File: config.mk
export PLATFORM = ihp-sg13g2
export DESIGN_NAME = multicycle_main_fsm_flat
export DESIGN_NICKNAME = d
export VERILOG_FILES = /design/src/rtl/multicycle_main_fsm_if.sv /design/src/rtl/multicycle_main_fsm.sv /design/src/flat_wrapper.sv
export SDC_FILE = /design/constraint.sdc
export NUM_CORES = 1
export LEC_CHECK = 0
export BUFFER_PORTS_ARGS = -buffer_cell sg13g2_buf_2
export CAP_MARGIN = 20
export CORE_AREA = 18 18 81 84
export CTS_BUF_LIST = sg13g2_buf_8
export DETAILED_ROUTE_END_ITERATION = 16
export DIE_AREA = 0 0 99 102
export PLACE_DENSITY = 0.81
export REMOVE_ABC_BUFFERS = 1
export SLEW_MARGIN = 0
export SYNTH_ARGS = -nofsm -noshare
export SYNTH_HDL_FRONTEND = slang
export SYNTH_SLANG_ARGS = --single-unit
File: constraint.sdc
create_clock -name clk -period 2.84 [get_ports clk]
set_clock_uncertainty 0.1 [all_clocks]
set_input_delay 0.284 -clock clk [delete_from_list [all_inputs] [get_ports clk]]
set_output_delay 0.284 -clock clk [all_outputs]
set_load 0.01 [all_outputs]
File: src/rtl/multicycle_main_fsm_if.sv
// Control bundle between the multicycle main FSM and the shared-memory
// datapath.
//
// Signals:
//   opcode    : instr[31:26] from the instruction register
//   mem_ready : memory access completes this cycle
//   iord, memwrite, irwrite, regdst, memtoreg, regwrite, alusrca,
//   alusrcb, aluop, pcsrc, pcwrite, branch, branch_ne : datapath controls
//   illegal_op: unsupported opcode seen in DECODE
//   state     : current FSM state, for debug
//
// Modports:
//   master : the controller (drives the controls, reads opcode/mem_ready)
//   slave  : the datapath side
interface multicycle_main_fsm_if #(
  parameter int STATE_W = 4
);
  logic [5:0]         opcode;
  logic               mem_ready;
  logic               iord;
  logic               memwrite;
  logic               irwrite;
  logic               regdst;
  logic               memtoreg;
  logic               regwrite;
  logic               alusrca;
  logic [1:0]         alusrcb;
  logic [1:0]         aluop;
  logic [1:0]         pcsrc;
  logic               pcwrite;
  logic               branch;
  logic               branch_ne;
  logic               illegal_op;
  logic [STATE_W-1:0] state;

  modport master (
    input  opcode, mem_ready,
    output iord, memwrite, irwrite, regdst, memtoreg, regwrite, alusrca,
           alusrcb, aluop, pcsrc, pcwrite, branch, branch_ne, illegal_op,
           state
  );

  modport slave (
    output opcode, mem_ready,
    input  iord, memwrite, irwrite, regdst, memtoreg, regwrite, alusrca,
           alusrcb, aluop, pcsrc, pcwrite, branch, branch_ne, illegal_op,
           state
  );
endinterface

File: src/rtl/multicycle_main_fsm.sv
// Multicycle MIPS main controller FSM.
//
// Sequences each instruction through FETCH, DECODE, execute, memory and
// writeback states, driving datapath selects and write enables. Memory
// accesses in FETCH, MEMREAD and MEMWRITE stall until mem_ready.
//
// Ports:
//   clk   : system clock, rising edge
//   reset : synchronous, active-high; returns the FSM to FETCH
//   bus   : multicycle_main_fsm_if.master (opcode, mem_ready in; all
//           datapath controls, illegal_op and debug state out)
//
// Parameters:
//   USE_MEM_READY : 1 = honour mem_ready, 0 = treat it as always 1
//   STATE_W       : state register width (4 or more)
//
// Build option:
//   MULTICYCLE_BNE_EN : adds the BNE state (opcode 000101, encoding 12)
//                       and drives branch_ne; otherwise bne is illegal
//                       and branch_ne is tied 0.
module multicycle_main_fsm #(
  parameter int USE_MEM_READY = 1,
  parameter int STATE_W       = 4
) (
  input  logic                 clk,
  input  logic                 reset,
  multicycle_main_fsm_if.master bus
);

  typedef enum logic [STATE_W-1:0] {
    S_FETCH    = STATE_W'(0),
    S_DECODE   = STATE_W'(1),
    S_MEMADR   = STATE_W'(2),
    S_MEMREAD  = STATE_W'(3),
    S_MEMWB    = STATE_W'(4),
    S_MEMWRITE = STATE_W'(5),
    S_EXECUTE  = STATE_W'(6),
    S_ALUWB    = STATE_W'(7),
    S_BRANCH   = STATE_W'(8),
    S_IMMEXEC  = STATE_W'(9),
    S_IMMWB    = STATE_W'(10),
    S_JUMP     = STATE_W'(11),
    S_BNE      = STATE_W'(12)
  } state_e;

  localparam logic [5:0] OP_RTYPE = 6'b000000;
  localparam logic [5:0] OP_J     = 6'b000010;
  localparam logic [5:0] OP_BEQ   = 6'b000100;
  localparam logic [5:0] OP_BNE   = 6'b000101;
  localparam logic [5:0] OP_ADDI  = 6'b001000;
  localparam logic [5:0] OP_SLTI  = 6'b001010;
  localparam logic [5:0] OP_ANDI  = 6'b001100;
  localparam logic [5:0] OP_ORI   = 6'b001101;
  localparam logic [5:0] OP_LW    = 6'b100011;
  localparam logic [5:0] OP_SW    = 6'b101011;

  // Moore portion of the outputs. irwrite and the FETCH pcwrite are not
  // stored here because they follow mem_ready combinationally.
  typedef struct packed {
    logic       iord;
    logic       memwrite;
    logic       regdst;
    logic       memtoreg;
    logic       regwrite;
    logic       alusrca;
    logic [1:0] alusrcb;
    logic [1:0] aluop;
    logic [1:0] pcsrc;
    logic       pcwrite;
    logic       branch;
`ifdef MULTICYCLE_BNE_EN
    logic       branch_ne;
`endif
  } ctrl_t;

  state_e state_q;
  state_e state_nxt;
  ctrl_t  ctrl_q;
  ctrl_t  ctrl_out;
  logic   mem_ok;
  logic   fetch_go;

  function automatic logic is_legal(input logic [5:0] op);
    case (op)
      OP_RTYPE, OP_J, OP_BEQ, OP_ADDI, OP_SLTI, OP_ANDI, OP_ORI,
      OP_LW, OP_SW: is_legal = 1'b1;
`ifdef MULTICYCLE_BNE_EN
      OP_BNE:       is_legal = 1'b1;
`endif
      default:      is_legal = 1'b0;
    endcase
  endfunction

  function automatic state_e next_state(input state_e s, input logic [5:0] op,
                                        input logic ok);
    next_state = S_FETCH;
    case (s)
      S_FETCH:    next_state = ok ? S_DECODE : S_FETCH;
      S_DECODE: begin
        case (op)
          OP_LW, OP_SW:                     next_state = S_MEMADR;
          OP_RTYPE:                         next_state = S_EXECUTE;
          OP_BEQ:                           next_state = S_BRANCH;
          OP_ADDI, OP_ANDI, OP_ORI, OP_SLTI: next_state = S_IMMEXEC;
          OP_J:                             next_state = S_JUMP;
`ifdef MULTICYCLE_BNE_EN
          OP_BNE:                           next_state = S_BNE;
`endif
          default:                          next_state = S_FETCH;
        endcase
      end
      S_MEMADR:   next_state = (op == OP_LW) ? S_MEMREAD : S_MEMWRITE;
      S_MEMREAD:  next_state = ok ? S_MEMWB : S_MEMREAD;
      S_MEMWRITE: next_state = ok ? S_FETCH : S_MEMWRITE;
      S_EXECUTE:  next_state = S_ALUWB;
      S_IMMEXEC:  next_state = S_IMMWB;
      default:    next_state = S_FETCH;
    endcase
  endfunction

  function automatic ctrl_t decode(input state_e s, input logic [5:0] op);
    ctrl_t c;
    c = '0;
    case (s)
      S_FETCH:    c.alusrcb = 2'b01;
      S_DECODE:   c.alusrcb = 2'b11;
      S_MEMADR: begin
        c.alusrca = 1'b1;
        c.alusrcb = 2'b10;
      end
      S_MEMREAD:  c.iord = 1'b1;
      S_MEMWB: begin
        c.memtoreg = 1'b1;
        c.regwrite = 1'b1;
      end
      S_MEMWRITE: begin
        c.iord     = 1'b1;
        c.memwrite = 1'b1;
      end
      S_EXECUTE: begin
        c.alusrca = 1'b1;
        c.aluop   = 2'b11;
      end
      S_ALUWB: begin
        c.regdst   = 1'b1;
        c.regwrite = 1'b1;
      end
      S_BRANCH: begin
        c.alusrca = 1'b1;
        c.aluop   = 2'b01;
        c.pcsrc   = 2'b01;
        c.branch  = 1'b1;
      end
      S_IMMEXEC: begin
        c.alusrca = 1'b1;
        c.alusrcb = 2'b10;
        // addi uses the plain add; the logical/compare immediates are
        // resolved by the ALU decoder from the opcode.
        c.aluop   = (op == OP_ADDI) ? 2'b00 : 2'b10;
      end
      S_IMMWB:    c.regwrite = 1'b1;
      S_JUMP: begin
        c.pcsrc   = 2'b10;
        c.pcwrite = 1'b1;
      end
`ifdef MULTICYCLE_BNE_EN
      S_BNE: begin
        c.alusrca   = 1'b1;
        c.aluop     = 2'b01;
        c.pcsrc     = 2'b01;
        c.branch_ne = 1'b1;
      end
`endif
      default:    c = '0;
    endcase
    return c;
  endfunction

  assign mem_ok = (USE_MEM_READY != 0) ? bus.mem_ready : 1'b1;

  always_comb begin
    state_nxt = next_state(state_q, bus.opcode, mem_ok);
  end

  // Outputs are registered from the next-state decode, so they line up
  // with the state register. The opcode is stable in the instruction
  // register from DECODE, so IMMEXEC's aluop can be resolved on entry.
  always_ff @(posedge clk) begin
    if (reset) begin
      state_q <= S_FETCH;
      ctrl_q  <= decode(S_FETCH, 6'd0);
    end else begin
      state_q <= state_nxt;
      ctrl_q  <= decode(state_nxt, bus.opcode);
    end
  end

  // While reset is high the outputs must already look like FETCH, even
  // before the first edge, so no stale memwrite/regwrite can escape.
  assign ctrl_out = reset ? decode(S_FETCH, 6'd0) : ctrl_q;
  assign fetch_go = (state_q == S_FETCH) && mem_ok && !reset;

  assign bus.iord       = ctrl_out.iord;
  assign bus.memwrite   = ctrl_out.memwrite;
  assign bus.irwrite    = fetch_go;
  assign bus.regdst     = ctrl_out.regdst;
  assign bus.memtoreg   = ctrl_out.memtoreg;
  assign bus.regwrite   = ctrl_out.regwrite;
  assign bus.alusrca    = ctrl_out.alusrca;
  assign bus.alusrcb    = ctrl_out.alusrcb;
  assign bus.aluop      = ctrl_out.aluop;
  assign bus.pcsrc      = ctrl_out.pcsrc;
  assign bus.pcwrite    = ctrl_out.pcwrite | fetch_go;
  assign bus.branch     = ctrl_out.branch;
`ifdef MULTICYCLE_BNE_EN
  assign bus.branch_ne  = ctrl_out.branch_ne;
`else
  assign bus.branch_ne  = 1'b0;
`endif
  assign bus.illegal_op = (state_q == S_DECODE) && !is_legal(bus.opcode) && !reset;
  assign bus.state      = state_q;

endmodule

File: src/flat_wrapper.sv
// flat-port wrapper written by rule: the top's interface ports become plain ports
module multicycle_main_fsm_flat 
#(
  parameter int USE_MEM_READY = 1,
  parameter int STATE_W       = 4
)
  (clk, reset, bus_opcode, bus_mem_ready, bus_iord, bus_memwrite, bus_irwrite, bus_regdst, bus_memtoreg, bus_regwrite, bus_alusrca, bus_alusrcb, bus_aluop, bus_pcsrc, bus_pcwrite, bus_branch, bus_branch_ne, bus_illegal_op, bus_state);
  multicycle_main_fsm_if #(.STATE_W(STATE_W)) bus_i ();
  input  logic clk;
  input  logic reset;
  input wire logic [$bits(bus_i.opcode)-1:0] bus_opcode;
  input wire logic [$bits(bus_i.mem_ready)-1:0] bus_mem_ready;
  output wire logic [$bits(bus_i.iord)-1:0] bus_iord;
  output wire logic [$bits(bus_i.memwrite)-1:0] bus_memwrite;
  output wire logic [$bits(bus_i.irwrite)-1:0] bus_irwrite;
  output wire logic [$bits(bus_i.regdst)-1:0] bus_regdst;
  output wire logic [$bits(bus_i.memtoreg)-1:0] bus_memtoreg;
  output wire logic [$bits(bus_i.regwrite)-1:0] bus_regwrite;
  output wire logic [$bits(bus_i.alusrca)-1:0] bus_alusrca;
  output wire logic [$bits(bus_i.alusrcb)-1:0] bus_alusrcb;
  output wire logic [$bits(bus_i.aluop)-1:0] bus_aluop;
  output wire logic [$bits(bus_i.pcsrc)-1:0] bus_pcsrc;
  output wire logic [$bits(bus_i.pcwrite)-1:0] bus_pcwrite;
  output wire logic [$bits(bus_i.branch)-1:0] bus_branch;
  output wire logic [$bits(bus_i.branch_ne)-1:0] bus_branch_ne;
  output wire logic [$bits(bus_i.illegal_op)-1:0] bus_illegal_op;
  output wire logic [$bits(bus_i.state)-1:0] bus_state;
  assign bus_i.opcode = bus_opcode;
  assign bus_i.mem_ready = bus_mem_ready;
  assign bus_iord = bus_i.iord;
  assign bus_memwrite = bus_i.memwrite;
  assign bus_irwrite = bus_i.irwrite;
  assign bus_regdst = bus_i.regdst;
  assign bus_memtoreg = bus_i.memtoreg;
  assign bus_regwrite = bus_i.regwrite;
  assign bus_alusrca = bus_i.alusrca;
  assign bus_alusrcb = bus_i.alusrcb;
  assign bus_aluop = bus_i.aluop;
  assign bus_pcsrc = bus_i.pcsrc;
  assign bus_pcwrite = bus_i.pcwrite;
  assign bus_branch = bus_i.branch;
  assign bus_branch_ne = bus_i.branch_ne;
  assign bus_illegal_op = bus_i.illegal_op;
  assign bus_state = bus_i.state;
  multicycle_main_fsm #(.USE_MEM_READY(USE_MEM_READY), .STATE_W(STATE_W)) u_core (.clk(clk), .reset(reset), .bus(bus_i));
endmodule
==> results.md, run 1 <==
STA:
- The measured slew at the worst slew-check pin is 0.260 ns.
- After layout, the minimum clock period comes to 1.51 ns.
- The number of max-fanout violations in the final report was 0.
- The number of setup violations in the final report is 0.
- The count of endpoints failing hold in the final timing report was 0.
- Setup repair after global routing left no endpoint under its margin.
- Based on the critical path, the design can be clocked at up to 664 MHz.
- In the final timing run, aggregate negative setup slack is 0 ns.
- The relative max-transition margin is 0.896.
- The setup slack after layout is 1.33 ns.
- The tightest hold margin is 0.200 ns.
- The post-route fraction of the period consumed by the critical path is 0.531.
- The number of pins exceeding their max-slew limit in the final report was 0.

Cells and area:
- In the layout the commonest cells are 28 x buf_2, 20 x nor2b_1, 18 x dfrbpq_1, 18 x tiehi, 12 x nand2_1.
- The area overhead of the layout relative to synthesis is 24.5%.
- The layout has 238 filler cells.
- The leading cell type in the layout, fill and taps excluded is buf_2.
- In the final layout, the share of cells above drive strength 1 is 0.210.
- The count of inserted antenna diode cells is 0.
- With fillers left out, the area of the finished cells amounts to 0.00244 mm^2.
- The final-stage net count is 195.

Route:
- In this run the remaining antenna-violating nets after routing total 0.
- The total number of vias is 1018.
- Dividing the detail-routed wire length by the instance count gives 20.3 um.
- The final layout contains routed wiring with a total length of 3.78 mm.
- Using the TritonRoute via totals, the vias-per-cell ratio works out to 5.47.
- The pre-antenna-repair detailed-routing pass consisted of 4 iterations.
- For this run, design rule violations remaining after detail routing come to 0.
- The count of routing violations after the opening detailed-route iteration is 157.

Critical path:
- The worst-path maximum fanout is 8.
- The type of element capturing the critical path is a primary output.
- In this design, the stage delay of the slowest critical-path cell is 0.20 ns.
- The worst setup path is launched from a register.
- The category of the most critical setup path is reg2out.
- At the worst endpoint, the required time is 2.46 ns.
- The number of cells on the worst reg-to-reg path is 7.
- The arrival time of data at the critical path endpoint is 1.12 ns.
- Walking the worst path, the cells encountered are buf_1 > nor2_1 > nand2_1 > or3_2 > a21oi_1 > buf_2.
- The library cell contributing the largest single delay on the critical path is or3_2.

Floorplan:
- The region available for standard cell placement spans 0.00401 mm^2.
- In this run the horizontal extent of the chip is 99 um.
- The number of ports placed on the die boundary is 30.
- The floorplan step defined a die boundary enclosing 0.0101 mm^2.
- In this run the vertical extent of the chip is 102 um.
- The tap cell instance count is 0.
- The floorplan has 17 rows.
- For this configuration, the core starts out at a cell density of 0.489.

Clocking:
- The clock reaches the later pin of the worst-skew pair after 0.14 ns.
- The number of H-tree levels is 2.
- The clock input transition at the sequential cells of the worst setup and hold paths is 0.03 ns.
- The number of clock buffers added by TritonCTS is 5.
- The clock tree from TritonCTS is done.
- The CTS root buffer is buf_8.
- The number of gates resized after CTS is 0.
- The deepest clock path buffer count is 2.
- Clock tree synthesis found a total of 18 sinks.
- The number of buffers inserted to repair setup after CTS is 0.
- After clock tree synthesis, the flow added hold-fix buffers numbering 0.

Place:
- At the placement stage, the worst setup path has a slack of 1.36 ns.
- The total of buffers placed on input and output ports is 28.
- The final HPWL from detailed placement is 3.06 mm.
- The weighted congestion reported at the end of routability-driven placement is 0.498.
- The instance area after placement is 0.00231 mm^2.

Global route:
- The first-pass GRT wire length is 6.32 mm.
- The via count of the first global-routing pass is 1044.
- Entering global routing, the biggest net connects 9 pins.
- The routing usage on Metal2 is 0.157.
- In the global route stage, Metal4 resource usage came out at 0.00141.
- The overflow left after global routing is 0.
- The number of antenna violations at the first check in global routing is 0.
- The Metal3 track demand over resource is 0.0784.
- The global-route usage over all layers is 0.0571.
- The busiest layer in global routing is Metal2.

Synthesis:
- Of the total synthesized cell area, the portion taken by AND, OR, NAND and NOR gates is 0.355.
- The multiplexer area fraction after synthesis is 0.
- The mean area per synthesized cell is 14.7 um^2.
- The fraction of the mapped netlist area in compound gates is 0.129.
- The post-synthesis cell type count is 27.
- The number of synthesis warnings is 1.
- Of the total synthesized cell area, the portion taken by XOR and XNOR cells is 0.
- The cell area that synthesis handed to floorplanning was 0.00196 mm^2.
- After technology mapping, the gate count stands at 133.
- After synthesis the netlist holds a flip-flop and latch count of 18.
- By area, the combinational part of the netlist is dominated by simple AND/OR/NAND/NOR gates.
- Of the synthesized area, sequential elements account for 0.450.

Run:
- The max-capacitance violation count is 0.

Power:
- Dividing total power by cell area gives a power density of 242 mW/mm^2.
- The reported leakage power is 106 nW.
- The worst IR drop on VDD is 3.36 mV.
- Summing internal, switching and leakage power gives 591 uW.

Worst hold path:
- The class of the tightest hold or removal check is in2reg.
- The worst hold path was traced through 2 stages.

Run status:
- The run finished with clean final reports.
-- cell type report --
cell class                      instances  area, um^2  area share
Inverter                                6        32.7      0.0134
Tie cell                               19         138      0.0565
Clock inverter                          2        10.9     0.00446
Multi-Input combinational cell        100         949       0.389
Sequential cell                        18         882       0.361
Clock buffer                            5         118      0.0483
Timing Repair Buffer                   36         312       0.128
-- final timing paths --
check	from	slack, ns	end
setup / recovery	u_core.bus.state[2]	1.33	bus_pcwrite
hold / removal	reset	0.20	u_core.ctrl_q[4]
setup reg to reg	u_core.bus.state[1]	1.39	u_core.ctrl_q[6]
hold reg to reg	u_core.bus.state[1]	0.23	u_core.ctrl_q[10]
-- cell usage after synthesis (all sizes together) --
master	instances	area [um^2]
nand2b	3	27.2
inv	6	32.7
a21o	5	63.5
a21oi	7	68.9
nor2b	23	220
nand3b	1	12.7
and2	3	27.2
and3	1	12.7
a22oi	3	32.5
o21ai	8	72.6
tiehi	1	7.26
nor4	5	65.3
nand3	5	45.4
nor3	6	54.4
or3	1	14.5
or2	4	36.3
a221oi	1	14.5
nor2	10	72.6
tielo	1	7.26
nand4	2	21.8
buf	7	83.5
dfrbpq	18	882
nand2	12	87.1
-- report_power, final --
| part | total [mW] | internal, mW | switching [mW] |
|---|---|---|---|
| Combinational | 0.0434 | 0.0170 | 0.0263 |
| Clock | 0.200 | 0.132 | 0.0685 |
| Sequential | 0.348 | 0.347 | 0.00120 |
-- sequential cells by signal, indices dropped and copies added, names as in the netlist --
signal and cells:
u_core.ctrl_q 14, u_core.bus.state 4
-- worst max-delay path, delay by kind of cell (launching register included) --
kind,cells,cell delay [ns]
buffers and inverters,2,0.24
and+or+nand+nor,3,0.48
AOI/OAI and AO/OA,1,0.08
DFF,1,0.18
-- metrics by stage --
step,util,instances
final,0.609,186
after global routing,0.609,186
after CTS,0.609,186
after detailed placement,0.577,179
after global placement,0.577,179
after floorplan,-,143
-- per-layer routing --
metal / up-vias / part of all wire / wire, um
Metal4: 0 / 0.046 / 175
Metal3: 37 / 0.38 / 1450
Metal2: 431 / 0.57 / 2150
Metal5: - / 0 / 0
Metal1: 550 / - / -
-- logic make-up after synthesis --
| kind of cell | Yosys count |
|---|---|
| buffers and inverters | 13 |
| AOI/OAI and AO/OA | 24 |
| other | 2 |
| and+or+nand+nor | 76 |
| DFF | 18 |
(Power assumes the default switching activity.)
==> inputs of run 2 (changes only) <==
- clock period: 2.84 -> 1.4 ns (I/O delays scaled with it)
==> run 2 against run 1 <==
Die area did not move. Non-clock buffer count up 3. Register-to-register slack lost 1.3 ns. Clock-buffer cell count stayed put. Critical path depth unchanged. First-iteration DRC count fell by 25%. Hold slack got worse by 0.14 ns. Via count rose by 4.5%. Cell count is 1.6% higher. Power is 100% higher. Design area grew 1.3%. Wire length is 8.1% higher. Largest cell class unchanged.
==> results.md, run 2 (synthesis results as in run 1) <==
Clocking:
- The clock tree from TritonCTS was done (unchanged).
- The clock input transition at the sequential cells of the worst setup and hold paths is 0.02 ns (was 0.03 ns).
- The clock insertion delay at the later pin of the skew report is 0.14 ns (about the same).
- The TritonCTS buffer count is 5 (unchanged).
- The clock sink total was 18 (unchanged).
- The deepest clock path buffer count is 2 (unchanged).
- The number of buffers inserted to repair setup after CTS is 0 (unchanged).
- The CTS root buffer is buf_8 (unchanged).
- The hold buffer count at CTS came to 0 (unchanged).
- The number of H-tree levels is 2 (unchanged).

Global route:
- The first-pass GRT wire length is 6.49 mm (was 6.32 mm).
- The overflow left after global routing is 0 (unchanged).
- The pin count of the biggest net entering global routing was 9 (unchanged).
- The via count of the first global-routing pass is 1035 (was 1044).
- The global-route usage over all layers is 0.0613 (was 0.0571).
- The number of antenna violations at the first check in global routing came to 0 (unchanged).

Cells and area:
- Most frequent cells in the layout: 29 x buf_2, 19 x nor2b_1, 18 x tiehi, 17 x dfrbpq_1, 12 x nand2_1 (was 28 x buf_2, 20 x nor2b_1, 18 x dfrbpq_1, 18 x tiehi, 12 x nand2_1).
- The number of filler cells placed in the layout is 220 (was 238).
- The final-stage net count came to 198 (was 195).
- The flip-flop count of the largest register after layout is 14 (unchanged).
- The ratio of cells with drive above 1 in the final layout came to 0.228 (was 0.210).
- The count of inserted antenna diode cells was 0 (unchanged).
- The leading cell type in the layout, fill and taps excluded was buf_2 (unchanged).
- The area overhead of the layout relative to synthesis is 26.2% (was 24.5%).
- The post-route cell area is 0.00247 mm^2 (was 0.00244 mm^2).
- The most flop-heavy register is u_core.ctrl_q (unchanged).

Power:
- The reported leakage power is 108 nW (was 106 nW).
- The worst IR drop on VDD is 2.90 mV (was 3.36 mV).
- The power per standard cell area came to 488 mW/mm^2 (was 242 mW/mm^2).

Place:
- The final HPWL from detailed placement is 3.19 mm (was 3.06 mm).
- The instance area after placement is 0.00234 mm^2 (was 0.00231 mm^2).
- The weighted congestion reported at the end of routability-driven placement is 0.495 (was 0.498).
- The total of buffers placed on input and output ports is 28 (unchanged).

STA:
- The final critical-path required period is 1.34 ns.
- The post-route fraction of the period consumed by the critical path is 0.955.
- The final-layout setup total negative slack is 0 ns (unchanged).
- The number of pins exceeding their max-slew limit in the final report is 0 (unchanged).
- The relative max-transition margin came to 0.867 (was 0.896).
- Unrepaired setup endpoints after global routing: no (unchanged).
- The count of endpoints failing hold in the final timing report is 0 (unchanged).
- The number of setup violations in the final report is 0 (unchanged).
- For this run, the top clock speed supported by timing is 748 MHz.
- The number of max-fanout violations in the final report is 0 (unchanged).
- The measured slew at the worst slew-check pin is 0.334 ns (was 0.260 ns).
- The tightest hold margin was 0.0632 ns (was 0.200 ns).

Floorplan:
- The vertical extent of the die was 102 um (unchanged).
- The die outline area is 0.0101 mm^2 (unchanged).
- The width of the chip is 99 um (unchanged).
- The number of rows in the core area is 17 (unchanged).
- The core footprint is 0.00401 mm^2 (unchanged).
- The tap cell instance count is 0 (unchanged).
- The number of ports placed on the die boundary is 30 (unchanged).
- The initial core utilization is 0.489 (unchanged).

Route:
- The total number of vias came to 1064 (was 1018).
- The count of routing violations after the opening detailed-route iteration is 117 (was 157).
- The total length of routed wires came to 4.08 mm (was 3.78 mm).
- The antenna violation net count after detailed routing was 0 (unchanged).
- The length of the first detailed-routing pass in iterations is 4 (unchanged).
- The remaining routing DRC violations is 0 (unchanged).
- The average detailed-routed wire length per instance is 21.6 um (was 20.3 um).
- The vias per cell was 5.63 (was 5.47).

Critical path:
- The category of the most critical setup path was reg2out (unchanged).
- The nature of the critical path startpoint is a register (unchanged).
- The required time at the worst-slack endpoint came to 1.16 ns (was 2.46 ns).
- The worst-path maximum fanout came to 5 (was 8).
- The arrival time of data at the critical path endpoint was 1.10 ns (was 1.12 ns).
- The type of element capturing the critical path is a primary output (unchanged).
- The worst setup slack for register-to-register paths is 0.11 ns (was 1.39 ns).

Run status:
- Status: completed (unchanged).

Run:
- The max-capacitance violation count came to 0 (unchanged).

Worst hold path:
- The class of the tightest hold or removal check is in2reg (unchanged).
==> run 2: cell types whose count changed in the layout (fill, tap and decap cells not counted) <==
cell      delta
nor2b_2      +1
nor2_1       -1
dfrbpq_2     +1
buf_2        +1
buf_1        +2
nor2b_1      -1
dfrbpq_1     -1
nor2_2       +1
==> run 2: cell type report <==
type	instances	area, um^2	share of cell area
Clock buffer	5	118	0.0477
Clock inverter	2	10.9	0.00440
Inverter	6	32.7	0.0132
Multi-Input combinational cell	100	956	0.386
Sequential cell	18	884	0.357
Tie cell	19	138	0.0557
Timing Repair Buffer	39	336	0.136
==> run 2: through the flow <==
step	power (mW)	instances	setup slack [ns]	utilization
2_1_floorplan	0.759	143	0.172	-
3_3_place_gp	0.795	182	0.115	0.583
3_5_place_dp	0.799	182	0.0860	0.583
4_1_cts	1.21	189	0.0632	0.616
5_1_grt	1.25	189	0.00744	0.617
6_report	1.21	189	0.0625	0.617
==> run 2: power by group <==
group          internal [mW]  total, mW  switching [mW]
logic                 0.0358     0.0897          0.0539
clock network          0.267      0.411           0.144
registers              0.704      0.707         0.00326
==> run 2: what timing repair did <==
action	in CTS	in global routing
pin swaps	0	1
resized for setup	1	2
setup endpoints to repair	1	6
==> run 2: layer usage <==
layer   track usage  up-vias  routed length, um
Metal5            0        -                 16
Metal4      0.00235        2                261
Metal3       0.0766       52               1520
Metal2        0.177      457               2290
Metal1            -      553                  -
==> run 2: path summary, 6_finish.rpt <==
| kind | from | end | cells after the start |
|---|---|---|---|
| setup reg to reg | u_core.bus.state[0] | u_core.ctrl_q[2] | 6 |
| hold reg to reg | u_core.bus.state[3] | u_core.ctrl_q[11] | 3 |
| hold / removal | reset | u_core.ctrl_q[4] | 2 |
| setup / recovery | u_core.bus.state[2] | bus_pcwrite | 6 |
==> run 2: critical path, cell delays in order, from the launching register on <==
cell	delay [ns]
dfrbpq_1	0.22
buf_1	0.13
nor2_2	0.12
nand2_1	0.10
or3_2	0.19
a21oi_1	0.09
buf_2	0.10
